## config.mk

```make
export PLATFORM = asap7
export DESIGN_NAME = stream_downsize
export DESIGN_NICKNAME = d
export VERILOG_FILES = /design/src/rtl/stream_downsize_pkg.sv /design/src/rtl/stream_downsize.sv
export SDC_FILE = /design/constraint.sdc
export NUM_CORES = 1
export LEC_CHECK = 0
export BUFFER_PORTS_ARGS = -buffer_cell BUFx4_ASAP7_75t_R
export CORE_ASPECT_RATIO = 1.2
export CORE_MARGIN = 3
export CORE_UTILIZATION = 55
export CORNER = BC
export DETAILED_ROUTE_END_ITERATION = 10
export PLACE_DENSITY = 0.81
export SYNTH_ARGS = -nofsm -noshare
export SYNTH_HDL_FRONTEND = slang
export SYNTH_SLANG_ARGS = --single-unit
```

## constraint.sdc

```tcl
# times in ps, capacitances in fF
create_clock -name clk_i -period 240 [get_ports clk_i]
set_clock_uncertainty 15 [all_clocks]
set_input_delay 24 -clock clk_i [delete_from_list [all_inputs] [get_ports clk_i]]
set_output_delay 24 -clock clk_i [all_outputs]
set_load 10 [all_outputs]
```

## src/rtl/stream_downsize_pkg.sv

```systemverilog
// stream_downsize_pkg: shared sizing and length-clamp helpers for the stream down-converter.
package stream_downsize_pkg;

    function automatic int cnt_width(input int ratio);
        return (ratio > 1) ? $clog2(ratio) : 1;
    endfunction

    // A slice count beyond the last physical slice saturates to that last slice.
    function automatic int clamp_len(input int len_m1, input int ratio);
        return (len_m1 > ratio - 1) ? ratio - 1 : len_m1;
    endfunction

endpackage

```

## src/rtl/stream_downsize.sv

```systemverilog
// stream_downsize: valid/ready width down-converter emitting one wide word as
// up to RATIO narrow beats, least-significant slice first, last slice flagged.
module stream_downsize
    import stream_downsize_pkg::*;
#(
    parameter int OUT_WIDTH = 8,
    parameter int RATIO     = 4,
    localparam int IN_WIDTH = OUT_WIDTH * RATIO,
    localparam int CW       = cnt_width(RATIO)
) (
    input  logic                 clk_i,
    input  logic                 rst_i,
    input  logic                 up_valid,
    input  logic [IN_WIDTH-1:0]  up_data,
    input  logic [CW-1:0]        up_len_m1,
    output logic                 up_ready,
    output logic                 down_valid,
    output logic [OUT_WIDTH-1:0] down_data,
    output logic                 down_last,
    input  logic                 down_ready
);

    logic                valid_q, valid_d;
    logic [IN_WIDTH-1:0] data_q, data_d;
    logic [CW-1:0]       len_q, len_d;
    logic [CW-1:0]       cnt_q, cnt_d;
    logic                push, pop;
    logic [CW-1:0]       len_in;

    assign len_in     = CW'(clamp_len(32'(up_len_m1), RATIO));
    assign down_valid = valid_q;
    assign down_data  = data_q[cnt_q*OUT_WIDTH +: OUT_WIDTH];
    assign down_last  = valid_q && (cnt_q == len_q);
    // Accepting while the last beat leaves lets back-to-back words stream without a bubble.
    assign up_ready   = !valid_q || (down_ready && down_last);
    assign push       = up_valid && up_ready;
    assign pop        = down_valid && down_ready;

    always_comb begin
        valid_d = valid_q;
        data_d  = data_q;
        len_d   = len_q;
        cnt_d   = cnt_q;
        if (push) begin
            valid_d = 1'b1;
            data_d  = up_data;
            len_d   = len_in;
            cnt_d   = '0;
        end else if (pop) begin
            valid_d = !down_last;
            cnt_d   = down_last ? '0 : cnt_q + CW'(1);
        end
    end

    always_ff @(posedge clk_i or negedge rst_i) begin
        if (!rst_i) begin
            valid_q <= 1'b0;
            data_q  <= '0;
            len_q   <= '0;
            cnt_q   <= '0;
        end else begin
            valid_q <= valid_d;
            data_q  <= data_d;
            len_q   <= len_d;
            cnt_q   <= cnt_d;
        end
    end

endmodule

```

==> results of run 1 <==
==> tightest hold or removal path: cells and delay by family <==
family / cells / cell delay [ps]
AOI/OAI and AO/OA: 1 / 17
buffers and inverters: 2 / 28
==> synth_stat cells <==
cell and number:
AND4x1 1, BUFx4f 2, TIEHIx1 1, INVx1 12
AO21x1 26, AND2x2 3, NAND2x1 10, NOR2x1 36
BUFx2 5, AO32x1 2, BUFx12f 3, DFFASRHQNx1 37
XNOR2x2 1, OAI21x1 9, XNOR2x1 1, OA211x2 8
OR2x2 8, BUFx6f 3, AO21x2 20, AND3x1 2
==> kinds of logic after synthesis <==
logic type      after synthesis
simple gates                 60
compound gates               65
other cells                   1
buf+inv                      25
flops                        37
xor+xnor                      2
==> stage by stage <==
step                      cell area [µm²]  instances  total power, mW
after floorplan                      30.1        226             1.40
after CTS                            41.5        399             1.75
after global routing                 42.5        410             1.84
after global placement               35.6        324             1.54
after detailed placement             35.6        324             1.55
final                                42.5        410             1.78
==> state kept, by name, summed over array words and instances, names as in the netlist <==
signal and flops:
data_q 32, cnt_q 2, len_q 2, down_valid 1
==> power by group <==
part / internal [mW] / switching (mW)
Combinational: 0.519 / 0.583
Clock: 0.0935 / 0.0768
Sequential: 0.403 / 0.105
Total: 1.02 / 0.766
==> layout make-up <==
| type | instances | area, µm² |
|---|---|---|
| sequential | 37 | 14.0 |
| multi-input combinational | 127 | 12.1 |
| timing repair buffer | 133 | 11.5 |
| fill | 207 | 6.91 |
| tap | 56 | 1.63 |
| tie | 37 | 1.62 |
| clock buffer | 8 | 0.948 |
| inverter | 12 | 0.569 |
==> metal layers <==
metal  vias up  GRT usage (%)
M1         911              -
M5           0           2.37
M6           0              0
M3         169           9.72
M7           -              0
M4          32           3.05
M2        1200           9.41
==> path summary, 6_finish.rpt <==
path / startpoint / to / cells past startpoint / slack (ps)
setup / recovery: cnt_q[1] / down_data[2] / 5 / 5
hold / removal: up_data[16] / data_q[16] / 3 / 2
setup reg to reg: cnt_q[0] / data_q[2] / 6 / 13
hold reg to reg: data_q[11] / data_q[11] / 2 / 38
max in group asynchronous: rst_i / data_q[23] / 3 / 169
min in group asynchronous: rst_i / data_q[1] / 3 / 16
==> timing repair <==
item                                    4_1_cts  5_1_grt
hold endpoints to repair                     73        7
setup buffers                                 1        2
endpoints found under the setup margin        8        9
hold buffers                                 66        7
cloned                                        0        2
gates resized for setup                       3        9
==> impl_results.md, run 1 <==
* M2 wire length at 238 µm
* CP Capture Type: primary output
* Critical path required time at 201 ps
* Vias in the first global route at 2219
* Starting Density at 57.8%
* Share of cells above drive strength 1 at 52.0%
* Critical Path, Cell by Cell: BUFx6f > INVx2 > OA211x2 > AO21x1 > BUFx4
* Flops & latches, synth at 37
* Final Util at 86.0%
* Yosys Warn Count at 1
* Overflow left after global routing at 0
* Final hold vios at 0
* Vias per inst at 5.64
* First-pass GRT wire length at 1130 µm
* Fin crit period at 235 ps
* Num Clock Sinks at 37
* Largest family of logic cells by synthesized area: compound AO/OA/AOI/OAI gates
* CTS tree: built
* IO Port Bufs at 48
* Status: finished clean
* Worst Max-Slew Pin Slew at 120 ps
* Final Setup Violations at 0
* Worst-skew pair later-pin latency at 39 ps
* Die area at 175 µm²
* Max cap viols at 0
* Fin crit share at 97.7%
* Setup TNS Final at 0 ps
* Worst-path maximum fanout at 9
* Worst Hold Class: primary input to flop
* Area growth, synth to finish at 48.8%
* Area share of the largest cell type after synthesis at 49.1%
* Synthesized area at 28.5 µm²
* Final Wtd Congestion at 0.530
* IO Pins at 49
* Top Metal Used: M5
* Row Count at 28
* Remaining DRCs at 0
* Slowest CP cell: DFFASRHQNx1
* Post-Syn Instances at 190
* Routed wire per std cell at 1.81 µm
* M3 WL at 347 µm
* Synth unique cells at 20
* Core Box Area at 49.4 µm²
* Sequential cell area fraction in the yosys report at 49.1%
* Hold_ws at 1.63 ps
* Final wirelength at 741 µm
* Post-DRT Antenna Nets at 0
* CTS Buf Count at 5
* Largest net degree at the start of global routing at 38
* Leakage power at 21.7 nW
* M4 routed WL at 109 µm
* Drt initial violations at 80
* Die W at 12.6 µm
* First drt pass iteration count at 4
* Adder-Cell Fraction of Synth Area at 0%
* Routed via count at 2312
* Fmax at 4260 MHz
* H-tree depth at 2
* Clock Tree Root: BUFx2
* Worst setup margin at 5.41 ps
* Slowest stage delay, CP at 53 ps
* Pins Over Slew Limit at 0
* PwrDens at 41900 nW/µm²
* Slew HR at 62.6%
* Commonest non-fill, non-tap cell in the layout: BUFx2
* Worst path bufs/invs at 3
* Simple-gate share of the synthesized area at 18.4%
* Maximum vdd ir drop at 8.15 mV
* Setup crit start kind: flop
* Commonest non-fill, non-tap cells in the layout: BUFx2 (80), BUFx4 (45), DFFASRHQNx1 (37), TIEHIx1 (37), NOR2x1 (36)
* XOR/XNOR share of the synthesized area at 1.17%
* Top cells by area, synth: DFFASRHQNx1 (49%), NOR2x1 (11%), AO21x1 (8.0%), AO21x2 (7.2%), OAI21x1 (3.7%)
* Compound-Gate Fraction of Synth Area at 22.9%
* Longest Clk Path Bufs at 2
* Fin nets at 391
* Clk slew on worst S/H paths at 25 ps
* Crit path kind: flop to primary output
* Critical path arrival at 196 ps
* Placement Setup Slack at 30.4 ps
* Ant. Diodes at 0
* Largest delay contributor family on the critical path: buffers and inverters
* Gr usage total at 5.00%
* Die Ht at 13.9 µm
* Cell taking the most area after synthesis: DFFASRHQNx1
* DP HPWL at 514 µm
* Syn Area/Cell at 0.150 µm²
No activity file was read; power rests on OpenSTA's default activity.
==> run 2, diff against run 1 <==
Settings changed: CELL_PAD_IN_SITES_DETAIL_PLACEMENT from default to 1, CELL_PAD_IN_SITES_GLOBAL_PLACEMENT from default to 2, CORE_UTILIZATION 55 to 36, PLACE_DENSITY 0.81 to default, PLACE_DENSITY_LB_ADDON from default to 0.1.
==> impl_results.md, run 2 (synthesized netlist as in run 1, its figures left out) <==
* Status: finished clean (unchanged)
* Leakage power at 21.1 nW (was 21.7 nW)
* CP startpoint: cnt_q[0] (was cnt_q[1])
* Drt initial violations at 86 (was 80)
* H-tree depth at 2 (unchanged)
* Slew HR at 58.3% (was 62.6%)
* Longest Clk Path Bufs at 2 (unchanged)
* Commonest non-fill, non-tap cell in the layout: BUFx2 (unchanged)
* Starting Density at 37.3% (was 57.8%)
* Reg with most FFs: data_q (unchanged)
* Routed wire per std cell at 1.80 µm (was 1.81 µm)
* Die area at 223 µm² (was 175 µm²)
* Worst Setup EP: up_ready (was down_data[2])
* Row Count at 35 (was 28)
* Filler instances at 585 (was 207)
* Setup crit start kind: flop (unchanged)
* DP HPWL at 540 µm (was 514 µm)
* IO Pins at 49 (unchanged)
* CTS tree: built (unchanged)
* Crit path kind: flop to primary output (unchanged)
* Clock Tree Root: BUFx2 (unchanged)
* Largest net degree at the start of global routing at 39 (was 38)
* Final Setup Violations at 0 (unchanged)
* First drt pass iteration count at 2 (was 4)
* R2r endpoint: data_q[17] (was data_q[2])
* Share of cells above drive strength 1 at 51.4% (was 52.0%)
* Max cap viols at 0 (unchanged)
* Worst Max-Slew Pin Slew at 133 ps (was 120 ps)
* Die Ht at 15.8 µm (was 13.9 µm)
* Launching point of the worst reg2reg path: cnt_q[0] (unchanged)
* Vias per inst at 5.32 (was 5.64)
* First-pass GRT wire length at 1170 µm (was 1130 µm)
* CTS Buf Count at 5 (unchanged)
* Final hold vios at 0 (unchanged)
* CP Capture Type: primary output (unchanged)
* Gr usage total at 4.13% (was 5.00%)
* Max FFs per register at 32 (unchanged)
* Final Util at 55.3% (was 86.0%)
* Worst setup margin at 9.11 ps (was 5.41 ps)
* PwrDens at 41200 nW/µm² (was 41900 nW/µm²)
* IO Port Bufs at 48 (unchanged)
* Total power at 1.75 mW (was 1.78 mW)
* Final Wtd Congestion at 0.516 (was 0.530)
* Ant. Diodes at 0 (unchanged)
* Area growth, synth to finish at 48.4% (was 48.8%)
* Pins Over Slew Limit at 0 (unchanged)
* Fmax at 4330 MHz (was 4260 MHz)
* Placement Setup Slack at 31.7 ps (was 30.4 ps)
* Worst-skew pair later-pin latency at 38 ps (was 39 ps)
* Remaining DRCs at 0 (unchanged)
* Overflow left after global routing at 0 (unchanged)
* Critical path arrival at 192 ps (was 196 ps)
* Critical path required time at 201 ps (about the same)
* Worst-path maximum fanout at 4 (was 9)
* Die W at 14.1 µm (was 12.6 µm)
* Vias in the first global route at 2202 (was 2219)
* Final wirelength at 755 µm (was 741 µm)
* R2r worst-path depth at 6 (unchanged)
* Core Box Area at 76.5 µm² (was 49.4 µm²)
* Top flop regs: data_q (32), cnt_q (2), len_q (2) (unchanged)
* Fin crit period at 231 ps (was 235 ps)
* Routed via count at 2235 (was 2312)
* Post-DRT Antenna Nets at 0 (unchanged)
* Num Clock Sinks at 37 (unchanged)
* Maximum vdd ir drop at 8.54 mV (was 8.15 mV)
* R2r setup slk at 18 ps (was 13 ps)
* Clk slew on worst S/H paths at 24 ps (was 25 ps)
* Commonest non-fill, non-tap cells in the layout: BUFx2 (80), BUFx4 (47), DFFASRHQNx1 (37), TIEHIx1 (37), NOR2x1 (36) (was BUFx2 (80), BUFx4 (45), DFFASRHQNx1 (37), TIEHIx1 (37), NOR2x1 (36))
* Fin nets at 387 (was 391)
* Worst Hold Class: primary input to flop (unchanged)
* Fin crit share at 96.2% (was 97.7%)
run 2: repair_timing:
item	CTS	global route
hold endpoints to repair	73	1
hold buffers	73	1
setup buffers	1	0
setup endpoints to repair	8	9
gates resized for setup	1	6
run 2: worst min path at each step:
stage | from | end | slack, ps | cells after the start
2_1_floorplan | rst_i | cnt_q[0] | -8 | 0
3_3_place_gp | rst_i | data_q[8] | 24 | 1
3_5_place_dp | rst_i | data_q[8] | 23 | 1
4_1_cts | up_data[6] | data_q[6] | 0.3 | 3
5_1_grt | down_ready | cnt_q[1] | 6 | 4
6_report | down_ready | cnt_q[1] | 8 | 4
run 2: layout make-up:
class | instances | area (µm²) | area share [%]
clock buffers | 8 | 0.904 | 2.13
repair buffers | 129 | 11.1 | 26.1
flip-flops and latches | 37 | 14.0 | 33.1
well taps | 70 | 2.04 | 4.82
tie cells | 37 | 1.62 | 3.82
inverters | 12 | 0.554 | 1.31
multi-input cells | 127 | 12.1 | 28.7
run 2: layer usage:
layer / up-vias / share of wire, % / global-route usage, % / wire, µm
M1: 903 / - / - / -
M2: 1210 / 38 / 8.40 / 285
M3: 86 / 47 / 7.76 / 356
M4: 36 / 8.6 / 2.12 / 65
M5: 0 / 6.2 / 1.99 / 47
M6: 0 / 0 / 0 / 0
M7: - / 0 / 0 / 0
run 2: worst max-delay path, stage by stage, from the launching register on:
cell and delay, ps:
DFFASRHQNx1 52, BUFx3 21, XNOR2x1 20, AND2x2 21
AO21x1 20, BUFx6f 18
run 2: through the flow:
step                      setup TNS (ps)  cells  hold WS (ps)  cell area (µm²)
after floorplan                        0    226         -7.90             30.1
after global placement                 0    337          23.7             35.8
after detailed placement               0    337          22.7             35.8
final                                  0    420          7.50             42.4
after CTS                              0    419         0.255             42.2
after global routing              -0.187    420          6.14             42.4
run 2: report_power, final:
group          leakage [nW]  switching [mW]  internal, mW  total (mW)
Clock                 0.718          0.0766        0.0895       0.166
Sequential             4.27           0.102         0.403       0.505
Combinational          16.1           0.575         0.499        1.07
Total                  21.1           0.753         0.992        1.75
==> run 3, diff against run 2 <==
Settings changed: CAP_MARGIN from default to 20, HOLD_SLACK_MARGIN from default to 8.0.
==> impl_results.md, run 3 (synthesized netlist as in run 1, its figures left out) <==
* Status: finished clean (unchanged)
* Top flop regs: data_q (32), cnt_q (2), len_q (2) (unchanged)
* Max cap viols at 0 (unchanged)
* H-tree depth at 2 (unchanged)
* Final Wtd Congestion at 0.516 (unchanged)
* Post-DRT Antenna Nets at 0 (unchanged)
* CP Capture Type: primary output (unchanged)
* Commonest non-fill, non-tap cells in the layout: BUFx2 (88), BUFx4 (47), DFFASRHQNx1 (37), TIEHIx1 (37), NOR2x1 (36) (was BUFx2 (80), BUFx4 (47), DFFASRHQNx1 (37), TIEHIx1 (37), NOR2x1 (36))
* Crit path kind: flop to primary output (unchanged)
* Sw Pwr at 0.755 mW (was 0.753 mW)
* Area growth, synth to finish at 50.4% (was 48.4%)
* Clk slew on worst S/H paths at 26 ps (was 24 ps)
* Overflow left after global routing at 0 (unchanged)
* Reg with most FFs: data_q (unchanged)
* Leakage power at 21.5 nW (was 21.1 nW)
* First drt pass iteration count at 2 (unchanged)
* Row Count at 35 (unchanged)
* Gate power share at 61.6% (was 61.5%)
* Final Setup Violations at 0 (unchanged)
* Fin crit period at 231 ps (about the same)
* Critical path required time at 201 ps (about the same)
* Worst Hold Class: primary input to flop (unchanged)
* Net Sw Frac at 43.2% (about the same)
* Commonest non-fill, non-tap cell in the layout: BUFx2 (unchanged)
* Worst-path maximum fanout at 4 (unchanged)
* M3 WL at 365 µm (was 356 µm)
* Core Box Area at 76.5 µm² (unchanged)
* Setup crit start kind: flop (unchanged)
* Fin crit share at 96.4% (was 96.2%)
* Vias in the first global route at 2216 (was 2202)
* Largest net degree at the start of global routing at 39 (unchanged)
* Share of cells above drive strength 1 at 52.5% (was 51.4%)
* Starting Density at 37.3% (unchanged)
* Ant. Diodes at 0 (unchanged)
* Maximum vdd ir drop at 8.55 mV (was 8.54 mV)
* M2 wire length at 286 µm (was 285 µm)
* M4 routed WL at 67 µm (was 65 µm)
* Final hold vios at 0 (unchanged)
* First-pass GRT wire length at 1170 µm (about the same)
* Die Ht at 15.8 µm (unchanged)
* Die W at 14.1 µm (unchanged)
* IO Port Bufs at 48 (unchanged)
* Die area at 223 µm² (unchanged)
* Clock Tree Root: BUFx2 (unchanged)
* Gr usage total at 4.14% (was 4.13%)
* Worst-skew pair later-pin latency at 38 ps (about the same)
* Clock network fraction of design power at 9.5% (about the same)
* IO Pins at 49 (unchanged)
* Fin nets at 395 (was 387)
* Critical path arrival at 192 ps (about the same)
* CTS Buf Count at 5 (unchanged)
* CTS tree: built (unchanged)
* Pins Over Slew Limit at 0 (unchanged)
* Final wirelength at 772 µm (was 755 µm)
* PwrDens at 40700 nW/µm² (was 41200 nW/µm²)
* Hold_ws at 9.51 ps (was 7.50 ps)
* Flop pwr share at 28.9% (about the same)
* Slew HR at 57.6% (was 58.3%)
* Fmax at 4320 MHz (was 4330 MHz)
* Max FFs per register at 32 (unchanged)
* Int Power at 0.994 mW (was 0.992 mW)
* Num Clock Sinks at 37 (unchanged)
* Longest Clk Path Bufs at 2 (unchanged)
* Vias per inst at 5.31 (was 5.32)
* Routed via count at 2272 (was 2235)
* Routed wire per std cell at 1.80 µm (about the same)
* DP HPWL at 540 µm (unchanged)
* Remaining DRCs at 0 (unchanged)
* Total power at 1.75 mW (about the same)
* Worst Max-Slew Pin Slew at 136 ps (was 133 ps)
* Drt initial violations at 96 (was 86)
==> run 3: power by group through the flow <==
stage	sequential, mW	combinational, mW	clock, mW
after floorplan	0.497	0.899	0
after global placement	0.516	1.03	0
after detailed placement	0.515	1.03	0
after CTS	0.506	1.07	0.169
after global routing	0.513	1.12	0.175
final	0.505	1.08	0.167
==> run 3: routing by layer <==
metal | vias to the layer above | share of wire [%] | track usage [%]
M1 | 919 | - | -
M2 | 1228 | 37 | 8.44
M3 | 87 | 47 | 7.79
M4 | 38 | 8.7 | 2.12
M5 | 0 | 6.9 | 1.99
M6 | 0 | 0 | 0
M7 | - | 0 | 0
==> run 3: final timing paths <==
path / from / endpoint / slack (ps) / cells after the start
max: cnt_q[0] / up_ready / 9 / 5
min: up_data[25] / data_q[25] / 10 / 4
max reg2reg: cnt_q[0] / data_q[17] / 17 / 6
min reg2reg: data_q[24] / data_q[24] / 39 / 2
max in group asynchronous: rst_i / data_q[14] / 162 / 3
min in group asynchronous: rst_i / data_q[5] / 10 / 3
==> run 3: critical path: stages (launching register included) <==
cell         delay [ps]
DFFASRHQNx1          52
BUFx3                21
XNOR2x1              20
AND2x2               21
AO21x1               20
BUFx6f               18
==> run 3: cell type report <==
| type | count | area, µm² |
|---|---|---|
| Timing Repair Buffer | 137 | 11.6 |
| Fill cell | 589 | 33.6 |
| Multi-Input combinational cell | 127 | 12.1 |
| Inverter | 12 | 0.554 |
| Sequential cell | 37 | 14.0 |
| Tap cell | 70 | 2.04 |
| Tie cell | 37 | 1.62 |
| Clock buffer | 8 | 0.904 |
==> run 3: metrics by stage <==
step / util [%] / instance area (µm²) / worst slack (ps) / TNS, ps / cells
global placement: 46.8 / 35.8 / 35.4 / 0 / 337
floorplan: - / 30.1 / 49.8 / 0 / 226
finish: 56.1 / 42.9 / 8.73 / 0 / 428
global route: 56.1 / 42.9 / -0.187 / -0.187 / 428
detailed placement: 46.8 / 35.8 / 31.7 / 0 / 337
CTS: 55.3 / 42.3 / 1.82 / 0 / 421
==> run 3: timing repair <==
action / in CTS / in global routing
endpoints found under the setup margin: 8 / 9
hold buffers: 75 / 7
setup buffers: 1 / 0
hold endpoints to repair: 74 / 7
gates resized for setup: 1 / 6
